==> src/rtl/dual_config_sequencer.sv <==
// -----------------------------------------------------------------------------
// dual_config_sequencer
//
// Turns simple commands into register accesses on a dual_config Avalon-MM
// slave: read the busy status, read the previous-state register, or reload
// the device from one of two images. A reload first polls the busy register
// until it clears, then writes config_sel and the trigger register.
//
// Parameters
//   READ_LATENCY  cycles from avmm_read to valid avmm_readdata (1..7)
//   POLL_LIMIT    busy polls allowed before a reload is abandoned (1..65535)
//
// Ports
//   clk             single rising-edge clock
//   reset           asynchronous, active-high reset
//   cmd_valid       command request, taken when cmd_ready is high
//   cmd_op[1:0]     0 = read busy, 1 = reconfigure, 2 = read previous-state,
//                   3 = reserved (answered with an error)
//   cmd_image       image selected by a reconfigure command
//   cmd_ready       high only while idle
//   rsp_valid       one-cycle response strobe
//   rsp_data[31:0]  read result (0 for reconfigure / reserved); held until
//                   the next response
//   rsp_error       timeout or reserved op, qualified by rsp_valid
//   avmm_*          master side of the Avalon-MM link to the dual_config slave
//
// Every output comes straight from a register: each transition loads the
// output values belonging to the state being entered.
// -----------------------------------------------------------------------------
module dual_config_sequencer #(
  parameter int READ_LATENCY = 2,
  parameter int POLL_LIMIT   = 255
) (
  input  logic        clk,
  input  logic        reset,
  input  logic        cmd_valid,
  input  logic [1:0]  cmd_op,
  input  logic        cmd_image,
  output logic        cmd_ready,
  output logic        rsp_valid,
  output logic [31:0] rsp_data,
  output logic        rsp_error,
  output logic [2:0]  avmm_address,
  output logic        avmm_read,
  output logic        avmm_write,
  output logic [31:0] avmm_writedata,
  input  logic [31:0] avmm_readdata
);

  // Register map of the dual_config slave
  localparam logic [2:0] ADDR_TRIGGER = 3'd0;
  localparam logic [2:0] ADDR_SEL     = 3'd1;
  localparam logic [2:0] ADDR_BUSY    = 3'd3;
  localparam logic [2:0] ADDR_PREV    = 3'd4;

  // Command opcodes
  localparam logic [1:0] OP_BUSY     = 2'd0;
  localparam logic [1:0] OP_RECONFIG = 2'd1;
  localparam logic [1:0] OP_PREV     = 2'd2;

  // Wait counter value on the last cycle of a read wait
  localparam logic [2:0]  LAT_LAST   = 3'(READ_LATENCY - 1);
  localparam logic [15:0] POLL_MAX   = 16'(POLL_LIMIT);

  typedef enum logic [2:0] {
    ST_IDLE,
    ST_POLL_RD,
    ST_POLL_WAIT,
    ST_SEL_WR,
    ST_TRIG_WR,
    ST_DATA_RD,
    ST_DATA_WAIT,
    ST_RESP
  } state_t;

  // config_sel write value: bit0 = overwrite, bit1 = image
  function automatic logic [31:0] f_sel_wdata(input logic image);
    f_sel_wdata = {30'd0, image, 1'b1};
  endfunction

  // Register read by a data command (op 0 or op 2)
  function automatic logic [2:0] f_data_addr(input logic [1:0] op);
    f_data_addr = (op == OP_PREV) ? ADDR_PREV : ADDR_BUSY;
  endfunction

  state_t      r_state;
  logic        r_image;
  logic [2:0]  r_wait_cnt;
  logic [15:0] r_poll_cnt;

  logic        r_cmd_ready;
  logic        r_rsp_valid;
  logic [31:0] r_rsp_data;
  logic        r_rsp_error;
  logic [2:0]  r_avmm_address;
  logic        r_avmm_read;
  logic        r_avmm_write;
  logic [31:0] r_avmm_writedata;

  logic        w_accept;
  logic        w_lat_done;
  logic        w_busy;
  logic [15:0] w_poll_cnt_nxt;
  logic        w_poll_exhausted;

  // r_cmd_ready is high exactly while r_state is IDLE
  assign w_accept         = cmd_valid & r_cmd_ready;
  assign w_lat_done       = (r_wait_cnt == LAT_LAST);
  assign w_busy           = avmm_readdata[0];
  assign w_poll_cnt_nxt   = r_poll_cnt + 16'd1;
  assign w_poll_exhausted = (w_poll_cnt_nxt == POLL_MAX);

  // Sequencer FSM with registered outputs for the state being entered
  always_ff @(posedge clk or posedge reset) begin
    if (reset) begin
      r_state          <= ST_IDLE;
      r_image          <= 1'b0;
      r_wait_cnt       <= 3'd0;
      r_poll_cnt       <= 16'd0;
      r_cmd_ready      <= 1'b1;
      r_rsp_valid      <= 1'b0;
      r_rsp_data       <= 32'd0;
      r_rsp_error      <= 1'b0;
      r_avmm_address   <= 3'd0;
      r_avmm_read      <= 1'b0;
      r_avmm_write     <= 1'b0;
      r_avmm_writedata <= 32'd0;
    end else begin
      // Strobes last one cycle; bus returns to all-zero unless a state drives it
      r_cmd_ready      <= 1'b0;
      r_rsp_valid      <= 1'b0;
      r_avmm_address   <= 3'd0;
      r_avmm_read      <= 1'b0;
      r_avmm_write     <= 1'b0;
      r_avmm_writedata <= 32'd0;

      case (r_state)
        ST_IDLE: begin
          if (w_accept) begin
            r_image    <= cmd_image;
            r_poll_cnt <= 16'd0;
            r_wait_cnt <= 3'd0;
            case (cmd_op)
              OP_RECONFIG: begin
                r_state        <= ST_POLL_RD;
                r_avmm_read    <= 1'b1;
                r_avmm_address <= ADDR_BUSY;
              end
              OP_BUSY, OP_PREV: begin
                r_state        <= ST_DATA_RD;
                r_avmm_read    <= 1'b1;
                r_avmm_address <= f_data_addr(cmd_op);
              end
              default: begin
                // Reserved op: answer at once with an error, no bus access
                r_state     <= ST_RESP;
                r_rsp_valid <= 1'b1;
                r_rsp_data  <= 32'd0;
                r_rsp_error <= 1'b1;
              end
            endcase
          end else begin
            r_state     <= ST_IDLE;
            r_cmd_ready <= 1'b1;
          end
        end

        ST_POLL_RD: begin
          r_state    <= ST_POLL_WAIT;
          r_wait_cnt <= 3'd0;
        end

        ST_POLL_WAIT: begin
          if (w_lat_done) begin
            r_poll_cnt <= w_poll_cnt_nxt;
            if (!w_busy) begin
              r_state          <= ST_SEL_WR;
              r_avmm_write     <= 1'b1;
              r_avmm_address   <= ADDR_SEL;
              r_avmm_writedata <= f_sel_wdata(r_image);
            end else if (w_poll_exhausted) begin
              // Still busy on the last allowed poll: give up without writing
              r_state     <= ST_RESP;
              r_rsp_valid <= 1'b1;
              r_rsp_data  <= 32'd0;
              r_rsp_error <= 1'b1;
            end else begin
              r_state        <= ST_POLL_RD;
              r_avmm_read    <= 1'b1;
              r_avmm_address <= ADDR_BUSY;
            end
          end else begin
            r_wait_cnt <= r_wait_cnt + 3'd1;
          end
        end

        ST_SEL_WR: begin
          r_state          <= ST_TRIG_WR;
          r_avmm_write     <= 1'b1;
          r_avmm_address   <= ADDR_TRIGGER;
          r_avmm_writedata <= 32'h0000_0001;
        end

        ST_TRIG_WR: begin
          r_state     <= ST_RESP;
          r_rsp_valid <= 1'b1;
          r_rsp_data  <= 32'd0;
          r_rsp_error <= 1'b0;
        end

        ST_DATA_RD: begin
          r_state    <= ST_DATA_WAIT;
          r_wait_cnt <= 3'd0;
        end

        ST_DATA_WAIT: begin
          if (w_lat_done) begin
            r_state     <= ST_RESP;
            r_rsp_valid <= 1'b1;
            r_rsp_data  <= avmm_readdata;
            r_rsp_error <= 1'b0;
          end else begin
            r_wait_cnt <= r_wait_cnt + 3'd1;
          end
        end

        ST_RESP: begin
          r_state     <= ST_IDLE;
          r_cmd_ready <= 1'b1;
        end

        default: begin
          r_state     <= ST_IDLE;
          r_cmd_ready <= 1'b1;
        end
      endcase
    end
  end

  assign cmd_ready      = r_cmd_ready;
  assign rsp_valid      = r_rsp_valid;
  assign rsp_data       = r_rsp_data;
  assign rsp_error      = r_rsp_error;
  assign avmm_address   = r_avmm_address;
  assign avmm_read      = r_avmm_read;
  assign avmm_write     = r_avmm_write;
  assign avmm_writedata = r_avmm_writedata;

endmodule

==> config.mk <==
export PLATFORM = ihp-sg13g2
export DESIGN_NAME = dual_config_sequencer
export DESIGN_NICKNAME = d
export VERILOG_FILES = /design/src/rtl/dual_config_sequencer.sv
export SDC_FILE = /design/constraint.sdc
export NUM_CORES = 1
export LEC_CHECK = 0
export BUFFER_PORTS_ARGS = -buffer_cell sg13g2_buf_2
export CORE_MARGIN = 20
export CORE_UTILIZATION = 30
export CTS_CLUSTER_SIZE = 4
export DETAILED_ROUTE_END_ITERATION = 12
export PLACE_DENSITY_LB_ADDON = 0.25
export SLEW_MARGIN = 25
export SYNTH_ARGS = -nofsm -noshare
export SYNTH_HDL_FRONTEND = slang
export SYNTH_SLANG_ARGS = --single-unit
==> constraint.sdc <==
create_clock -name clk -period 3.7 [get_ports clk]
set_clock_uncertainty 0.2 [all_clocks]
set_input_delay 0.37 -clock clk [delete_from_list [all_inputs] [get_ports clk]]
set_output_delay 0.37 -clock clk [all_outputs]
set_load 0.05 [all_outputs]
Yosys cells after proc, flatten, opt, wreduce, memory -nomap -nowiden

Index checks and enable logic that the tools add are counted.

Register bits after elaboration: 95
Latch bits: 0
RAM bits: 0
ROM bits: 0
Bits of input ports: 38
Output and inout port bits: 72
Logic and storage cells: 102
Memories: 0

$add $sub $neg: 2
$mul: 0
Divide/modulo/power cells: 0
Magnitude comparators: 0
Eq/ne operators: 18
Shift-type cells: 0
Mux-type cells: 55
Bitwise operators: 1
Reduce and logical (&&, ||, !) cells: 14

Operator list:

| cell                                            | number |
|---|---|
| 2-to-1 mux 32 bit                               | 6 |
| one-hot mux 32 bit (4 select lines)             | 1 |
| 2-to-1 mux 16 bit                               | 2 |
| one-hot mux 16 bit (2 select lines)             | 1 |
| 2-to-1 mux 3 bit                                | 9 |
| one-hot mux 3 bit (8 select lines)              | 1 |
| 2-to-1 mux 1 bit                                | 20 |
| one-hot mux 3 bit (2 select lines)              | 3 |
| adder 16 x 1 -> 16 bit (second input constant)  | 1 |
| == test 16 x 8 -> 1 bit (second input constant) | 1 |
| != test 2 bit (second input constant)           | 7 |
| == test 3 bit (second input constant)           | 4 |
| 2-to-1 mux 2 bit                                | 5 |
| one-hot mux 3 bit (3 select lines)              | 1 |
| one-hot mux 1 bit (4 select lines)              | 2 |
| AND reduction 7 bit                             | 1 |
| == test 3 x 1 -> 1 bit (second input constant)  | 2 |
| == test 3 x 2 -> 1 bit (second input constant)  | 2 |
| one-hot mux 1 bit (2 select lines)              | 3 |
| AND reduction 3 bit                             | 2 |
| OR reduction 2 bit                              | 3 |
| one-hot mux 2 bit (2 select lines)              | 1 |
| AND reduction 2 bit                             | 2 |
| nonzero test 4 bit                              | 1 |
| other kinds (9)                                 | 9 |

Logic depth before layout (Yosys ltp)

Gate-level depths: netlist of run 1.

Depth in word-level cells: 6
Depth in mapped cells: 7
Gate-level depth less buffers: 5

Least setup slack after synthesis of run 1

Ideal clock, no wire load.

Path type: register to register
Start: register r_poll_cnt[0]
End: register r_rsp_data[0] (netlist: rsp_data[0])
Library setup time: 0.122 ns
Arrival: 1.342 ns
Data required time: 3.378 ns
Path slack: 2.036 ns
Cell stages (with the launch flop): 8
Path buffers: 2
Period minus slack after synthesis: 1.664 ns
Cells stage by stage: dfrbpq_1 nand4_1 buf_4 nor4_2 a21oi_2 nor4_2 buf_8 o21ai_1

Cells in the longest elaborated chain, start to end: 4

Ends and longest elaborated chain:

| element                              | line | text |
|---|---|---|
| start: declaration                   | 89   | `logic [15:0] r_poll_cnt;` |
| start signal: assignment             | 175  | `r_poll_cnt <= w_poll_cnt_nxt;` |
| adder 16 x 1 -> 16 bit               | 110  | `assign w_poll_cnt_nxt = r_poll_cnt + 16'd1;` |
| == test 16 x 8 -> 1 bit              | 111  | `assign w_poll_exhausted = (w_poll_cnt_nxt == POLL_MAX);` |
| != test 2 bit (no source line)       | n/a  |  |
| AND reduction 7 bit (no source line) | n/a  |  |
| end signal: assignment               | 220  | `r_rsp_data <= avmm_readdata;` |
| end: declaration                     | 93   | `logic [31:0] r_rsp_data;` |

Every way passes these cells.
A chain may end at the register's enable or synchronous reset.

Final worst setup path of run 1

Start: register r_poll_cnt[0]
End: register r_rsp_data[16] (netlist: rsp_data[16])

The elaborated chain is that of the path after synthesis.

==> results.cfg, run 1 <==
[outcome]
outcome = finished, violations left
violations = fanout limit

[synth]
synth-simple-area-share_pct = 18.5
synth_cell_types = 32
synth_comb_area_leader = simple AND/OR/NAND/NOR gates
netlist.area_leader.share_pct = 53.4
synth-xor-area-share_pct = 1.24
ys_warn_count = 1
yosysTopAreaCell = dfrbpq_1
muxShareOfSynthArea_pct = 0.309
synth_most_common_cell = o21ai_1
ys_seq_area_share_pct = 53.4
syn-instance-count = 371
synth-main-ff-cell = dfrbpq_1
netlist_top_cells_area = dfrbpq_1 (53%), o21ai_1 (13%), buf_1 (6.2%), nand2_1 (5.8%), nor2_1 (2.6%)
synth_compound_area_share_pct = 17.5
synth_top_cells_by_count = o21ai_1 (87), dfrbpq_1 (64), buf_1 (50), nand2_1 (47), nor2_1 (21)
synth-seq-cells = 64
synth.cell_area_um2 = 5870
avgSynthCellArea_um2 = 15.8

[timing]
layout_min_cycle_time_ps = 2180
whs_ps = 37.0
rsz0062_at_grt = false
period_share_pct = 59.0
fmax_mhz = 458
tightest_slew_ps = 370
setup_viol_count_final = 0
slew_headroom_pct = 85.2
maxSlewViolCount = 0
drv_fanout = 1
hold_violations = 0
tns_ps = 0

[placed_design]
gp_congestion = 0.541
placedCellCount = 462
dp_hpwl_um = 10100
portBuffers = 79

[cts]
clk_pin_slew_ps = 30
cts_setup_buffers = 0
insertion_delay_ps = 290
clockRootBuffer = buf_8
cts.htree.levels = 4
clock_path_buffers = 2
tritoncts = done
cts_buffers = 17
cts.sinks = 64

[die]
dieHeight_um = 180
taps = 0
die_w_um = 180
start_util_pct = 30.9
die_area_um2 = 32400
core_area_um2 = 19000
ios = 110
rows = 36

[global_route]
grt_pass1_wl_um = 19000
grt_util_metal3_pct = 9.14
top_usage_layer = Metal2
antenna_found_initial = 0
use_metal2_pct = 12.5
grt-ovfl-total = 0
track_usage_pct = 5.32
first_global_vias = 2905
grt_max_degree = 17
grt_util_metal4_pct = 0

[route]
dr_wl_metal3_um = 6230
remaining_drc_errors = 0
dr_wl_metal4_um = 162
vias_per_cell = 5.88
wire_per_inst_um = 26.4
vias = 2823
dr.pass1.iters = 4
totalWireLength_um = 12700
final_antenna_net_count = 0
drt_iter0_markers = 93
wl_metal2_um = 6280

[cells_and_area]
drive_above_1_share_pct = 21.5
finalNetCount = 520
fin_cells = 480
areaGrowthSynthToFinish_pct = 25.8
antenna_cells = 0

[pwr]
power.share.clock_pct = 28.2
power_density_nw_per_um2 = 424
pwr-share-comb_pct = 27.0
p_seq_share_pct = 44.8
finalPower_uw = 3130
power.net_switching_uw = 955
switching_share_pct = 30.5
internal-power_uw = 2180
ir_worst_vdd_mv = 2.57
leakage_uw = 0.773

[critical_path]
path_class = reg -> reg
critical_path_buf_inv_count = 2
crit_fanout = 8
rr_startpoint = r_poll_cnt[0]
path_cells = nand4_1 -> nor4_2 -> a21oi_2 -> nor4_2 -> buf_1 -> buf_1 -> o21ai_1
slowest_stage = nor4_2
cpPeakStageDelay_ps = 360
cp.arrival_ps = 2150
cp-startpoint = r_poll_cnt[0]
critPathLaunchType = flop
cpLargestDelayFamily = simple AND/OR/NAND/NOR gates
worstPathRequired_ps = 3670
endpoint_kind = flop

[worst_hold_path]
hp-class = in -> reg
hold_start = avmm_readdata[29]

[job]
max-cap-violations = 0
==> metal layers <==
metal,vias to the layer above,part of all wire (%)
Metal5,-,0
Metal4,0,1.3
Metal3,40,49
Metal2,1291,50
Metal1,1492,-
==> area by class of cell <==
| class | count | area, um2 |
|---|---|---|
| inverter | 15 | 81.6 |
| sequential | 64 | 3140 |
| multi-input combinational | 237 | 2200 |
| clock buffer | 17 | 749 |
| fill | 1187 | 11600 |
| tie | 30 | 218 |
| timing repair buffer | 117 | 1000 |
==> flip-flops by register name (all words and copies together) (netlist names) <==
signal          cells
avmm_address        3
avmm_read           1
avmm_writedata      2
cmd_ready           1
r_image             1
r_poll_cnt         16
r_state             3
r_wait_cnt          3
rsp_data           32
rsp_error           1
rsp_valid           1
==> stage by stage <==
step	cell area, um2	worst slack, ps	util, %
finish	7390	1520	38.9
global route	7390	1330	38.9
CTS	7390	1500	38.9
detailed placement	6620	1520	34.8
global placement	6620	1560	34.8
floorplan	6080	1800	-
==> kinds of logic (layout without fill, tap and decap cells) <==
| kind of cell | count (synthesis) | after routing |
|---|---|---|
| multiplexers | 1 | 1 |
| XOR/XNOR | 5 | 5 |
| other | 1 | 30 |
| buffers and inverters | 69 | 149 |
| AND/OR/NAND/NOR | 122 | 122 |
| AO/OA/AOI/OAI | 109 | 109 |
| flip-flops | 64 | 64 |
==> path summary, 6_finish.rpt <==
check	cells past startpoint	slack, ps	endpoint
max	7	1520	rsp_data[16]
min	3	40	rsp_data[29]
max reg2reg	7	1520	rsp_data[16]
min reg2reg	1	90	avmm_writedata[1]
max in group asynchronous	5	2360	rsp_data[9]
min in group asynchronous	2	170	avmm_address[1]
==> power by group through the flow <==
stage | sequential [uW] | clock (uW) | combinational, uW
after floorplan | 1560 | 0 | 445
after global placement | 1410 | 0 | 840
after detailed placement | 1410 | 0 | 843
after CTS | 1410 | 898 | 848
after global routing | 1430 | 927 | 921
final | 1400 | 883 | 845
==> worst register-to-register path: stages (launching register included) <==
cell and delay [ps]:
dfrbpq_1 240, nand4_1 340, nor4_2 360, a21oi_2 130, nor4_2 270, buf_1 230
buf_1 190, o21ai_1 90
==> cells in the final DEF, fill, tap and decap left out <==
cell	count
a21o_1	4
a21oi_1	12
a21oi_2	1
a221oi_1	2
a22oi_1	3
and2_1	2
and3_1	3
and4_1	1
buf_1	37
buf_16	16
buf_2	79
buf_8	1
dfrbpq_1	64
dlygate4sd3_1	1
inv_1	15
mux2_1	1
nand2_1	47
nand2b_1	6
nand3_1	9
nand4_1	8
nor2_1	21
nor2b_1	1
nor3_1	10
nor4_1	4
nor4_2	3
o21ai_1	87
or2_1	2
or2_2	1
or3_2	1
or4_1	2
or4_2	1
tielo	30
xnor2_1	1
xor2_1	4
==> repair_timing <==
action,in CTS,in global routing
hold buffers,1,0
gates resized for setup,0,0
hold endpoints to repair,1,0
Note: power is estimated with default switching activity, not from simulation.
==> inputs of run 2 (changes only) <==
- ABC_AREA: default -> 1
- clock period: 3.7 -> 1.8 ns (I/O delays scaled with it)
==> run 2 against run 1 <==
Compared with the run above:
- worst setup slack worse by 1800 ps
- synthesized cell count is 13% higher
- flip-flop and latch count did not move
- critical path depth rose by 11
- sequential share of layout area down 7.8 points
- total power rose to 2.6 times the previous value
- cell count increased by 32%
- clock-buffer cell count did not move
- design area rose by 23%
- largest cell class unchanged
- global-route usage is 0.84 points higher
- the flow finishes with violations (fanout limit, setup timing)
==> results.cfg, run 2 <==
[route]
dr.pass1.iters = 4
wire_per_inst_um = 23.2
dr_wl_metal4_um = 210
wl_metal2_um = 7550
dr_wl_metal3_um = 6900
vias_per_cell = 5.18
drt_iter0_markers = 139
final_antenna_net_count = 0
totalWireLength_um = 14700
remaining_drc_errors = 0
vias = 3276

[critical_path]
endpoint_kind = flop
path_cells = nand2_2 -> nor2_2 -> nand4_1 -> buf_1 -> nor2_2 -> nand3_1 -> nand2_1 -> nand2_2 -> nor2_2 -> nand2_2 -> nor2_2 -> nand3_1 -> nand2_2 -> nand2_2 -> buf_8 -> buf_4 -> nand2_1 -> nand2_1
crit_fanout = 8
critical_path_buf_inv_count = 3
cpLargestDelayFamily = simple AND/OR/NAND/NOR gates
r2r_slack_ps = -250
slowest_stage = dfrbpq_2
path_class = reg -> reg
cpPeakStageDelay_ps = 190
cp.arrival_ps = 2020
rr_startpoint = r_poll_cnt[2]
critPathLaunchType = flop
crit_top_cell = nand2_2
rr_endpoint = rsp_data[19]
worstPathRequired_ps = 1770
r2r_cells = 18

[cells_and_area]
drive_above_1_share_pct = 26.7
finalNetCount = 672
fillers = 1168
multiInputGateArea_um2 = 2500
largest_reg_flops = 32
areaGrowthSynthToFinish_pct = 50.7
seq_area_um2 = 3140
final_cell_mix = buf_2 (83), buf_1 (78), nand2_1 (69)
fin_cells = 632
antenna_cells = 0
final_common_cell = buf_2

[die]
start_util_pct = 31.3
dieHeight_um = 182
ios = 110
core_area_um2 = 19200
die_w_um = 182
rows = 36
taps = 0
die_area_um2 = 33000

[job]
max-cap-violations = 0

[synth]
netlist_top_cells_area = dfrbpq_1 (52%), nand2_1 (13%), nand3_1 (6.8%), nor2b_1 (4.8%), buf_1 (4.7%)
avgSynthCellArea_um2 = 14.3
synth_top_cells_by_count = nand2_1 (110), dfrbpq_1 (64), nand3_1 (45), buf_1 (39), inv_1 (36)
synth_cell_types = 23
ys_seq_area_share_pct = 52.1
synth_most_common_cell = nand2_1
synth-main-ff-cell = dfrbpq_1
netlist.area_leader.share_pct = 52.1
synth.cell_area_um2 = 6020
yosysTopAreaCell = dfrbpq_1
syn-instance-count = 421
ys_warn_count = 1
synth-seq-cells = 64

[placed_design]
dp_hpwl_um = 11100
portBuffers = 79
placedCellCount = 563
gp_congestion = 0.536

[pwr]
finalPower_uw = 8080
ir_worst_vdd_mv = 8.32
leakage_uw = 0.696
power_density_nw_per_um2 = 892

[worst_hold_path]
hold_start = r_image
hp-class = reg -> reg
worstHoldPathCells = 2
min_to = avmm_writedata[1]

[timing]
whs_ps = 79.2
layout_min_cycle_time_ps = 2050
period_share_pct = 114
fmax_mhz = 487
hold_violations = 0
tightest_slew_ps = 280
setup_viol_count_final = 39
maxSlewViolCount = 0
layout_setup_ws_ps = -254
slew_headroom_pct = 88.8
drv_fanout = 1
rsz0062_at_grt = true

[global_route]
grt-ovfl-total = 0
first_global_vias = 3461
track_usage_pct = 6.16
grt_max_degree = 17
grt_pass1_wl_um = 22800
antenna_found_initial = 0

[cts]
insertion_delay_ps = 300
clk_pin_slew_ps = 30
clock_path_buffers = 2
tritoncts = done
cts_buffers = 17
clockRootBuffer = buf_8
cts.sinks = 64
cts.htree.levels = 4

[outcome]
outcome = finished, violations left
violations = fanout limit, setup timing
run 2: changes by cell type after synthesis, moves of 4 or more:
cell,change
a21o_1,-4
buf_1,-11
buf_2,+4
inv_1,+21
nand2_1,+63
nand3_1,+36
nand4_1,-4
nor2_1,+8
nor2b_1,+31
o21ai_1,-72
xnor2_1,+4
run 2: cell type report:
cell class,instances,share of cell area (%)
Sequential cell,64,34.6
Timing Repair Buffer,210,24.9
Inverter,36,2.24
Multi-Input combinational cell,275,27.6
Clock buffer,17,8.26
Tie cell,30,2.40
run 2: routing by layer:
metal	GRT usage, %	share of wire, %
Metal5	0	0
Metal2	14.9	52
Metal4	0	1.4
Metal3	10.3	47
run 2: what timing repair did:
item                                    CTS  global route
endpoints found under the setup margin   38            40
setup buffers                            17             6
hold endpoints to repair                 40             1
pin swaps                                18            16
hold buffers                             37             1
resized for setup                        36            19
run 2: logic make-up (layout without fill, tap and decap cells):
group | count (synthesis) | after routing | share of synthesized area, %
XOR/XNOR | 8 | 8 | 1.93
AND/OR/NAND/NOR | 239 | 239 | 32.4
flip-flops | 64 | 64 | 52.1
AO/OA/AOI/OAI | 28 | 28 | 4.43
buffers and inverters | 81 | 263 | 9.05
other | 1 | 30 | 0.121
run 2: worst register-to-register path, stage by stage, from the launching register on:
cell,delay (ps)
dfrbpq_2,190
nand2_2,60
nor2_2,70
nand4_1,170
buf_1,120
nor2_2,50
nand3_1,140
nand2_1,100
nand2_2,70
nor2_2,60
nand2_2,50
nor2_2,50
nand3_1,110
nand2_2,100
nand2_2,90
buf_8,110
buf_4,80
nand2_1,30
nand2_1,50
run 2: how the worst max path moves through the flow:
stage                             start      endpoint  cells after the start
after CTS                 r_poll_cnt[1]  rsp_data[20]                     15
after detailed placement  r_poll_cnt[3]  rsp_data[21]                     14
after global routing      r_poll_cnt[0]  rsp_data[20]                     17
after global placement    r_poll_cnt[3]   rsp_data[9]                     17
final                     r_poll_cnt[2]  rsp_data[19]                     18
after floorplan           r_poll_cnt[0]  rsp_data[10]                     13
run 2: stage by stage:
step	setup WS (ps)	utilization [%]	TNS [ps]	area, um2
after floorplan	-227	-	-7170	6280
after global placement	-138	38.1	-4110	7310
after CTS	-203	46.6	-6410	8960
after detailed placement	-225	38.1	-6080	7310
after global routing	-465	47.2	-15950	9070
final	-254	47.2	-8010	9070
run 2: power breakdown:
part / total, uW / switching [uW] / internal [uW]
registers: 3040 / 241 / 2800
clock network: 1820 / 496 / 1330
logic: 3220 / 1950 / 1260
total: 8080 / 2690 / 5390
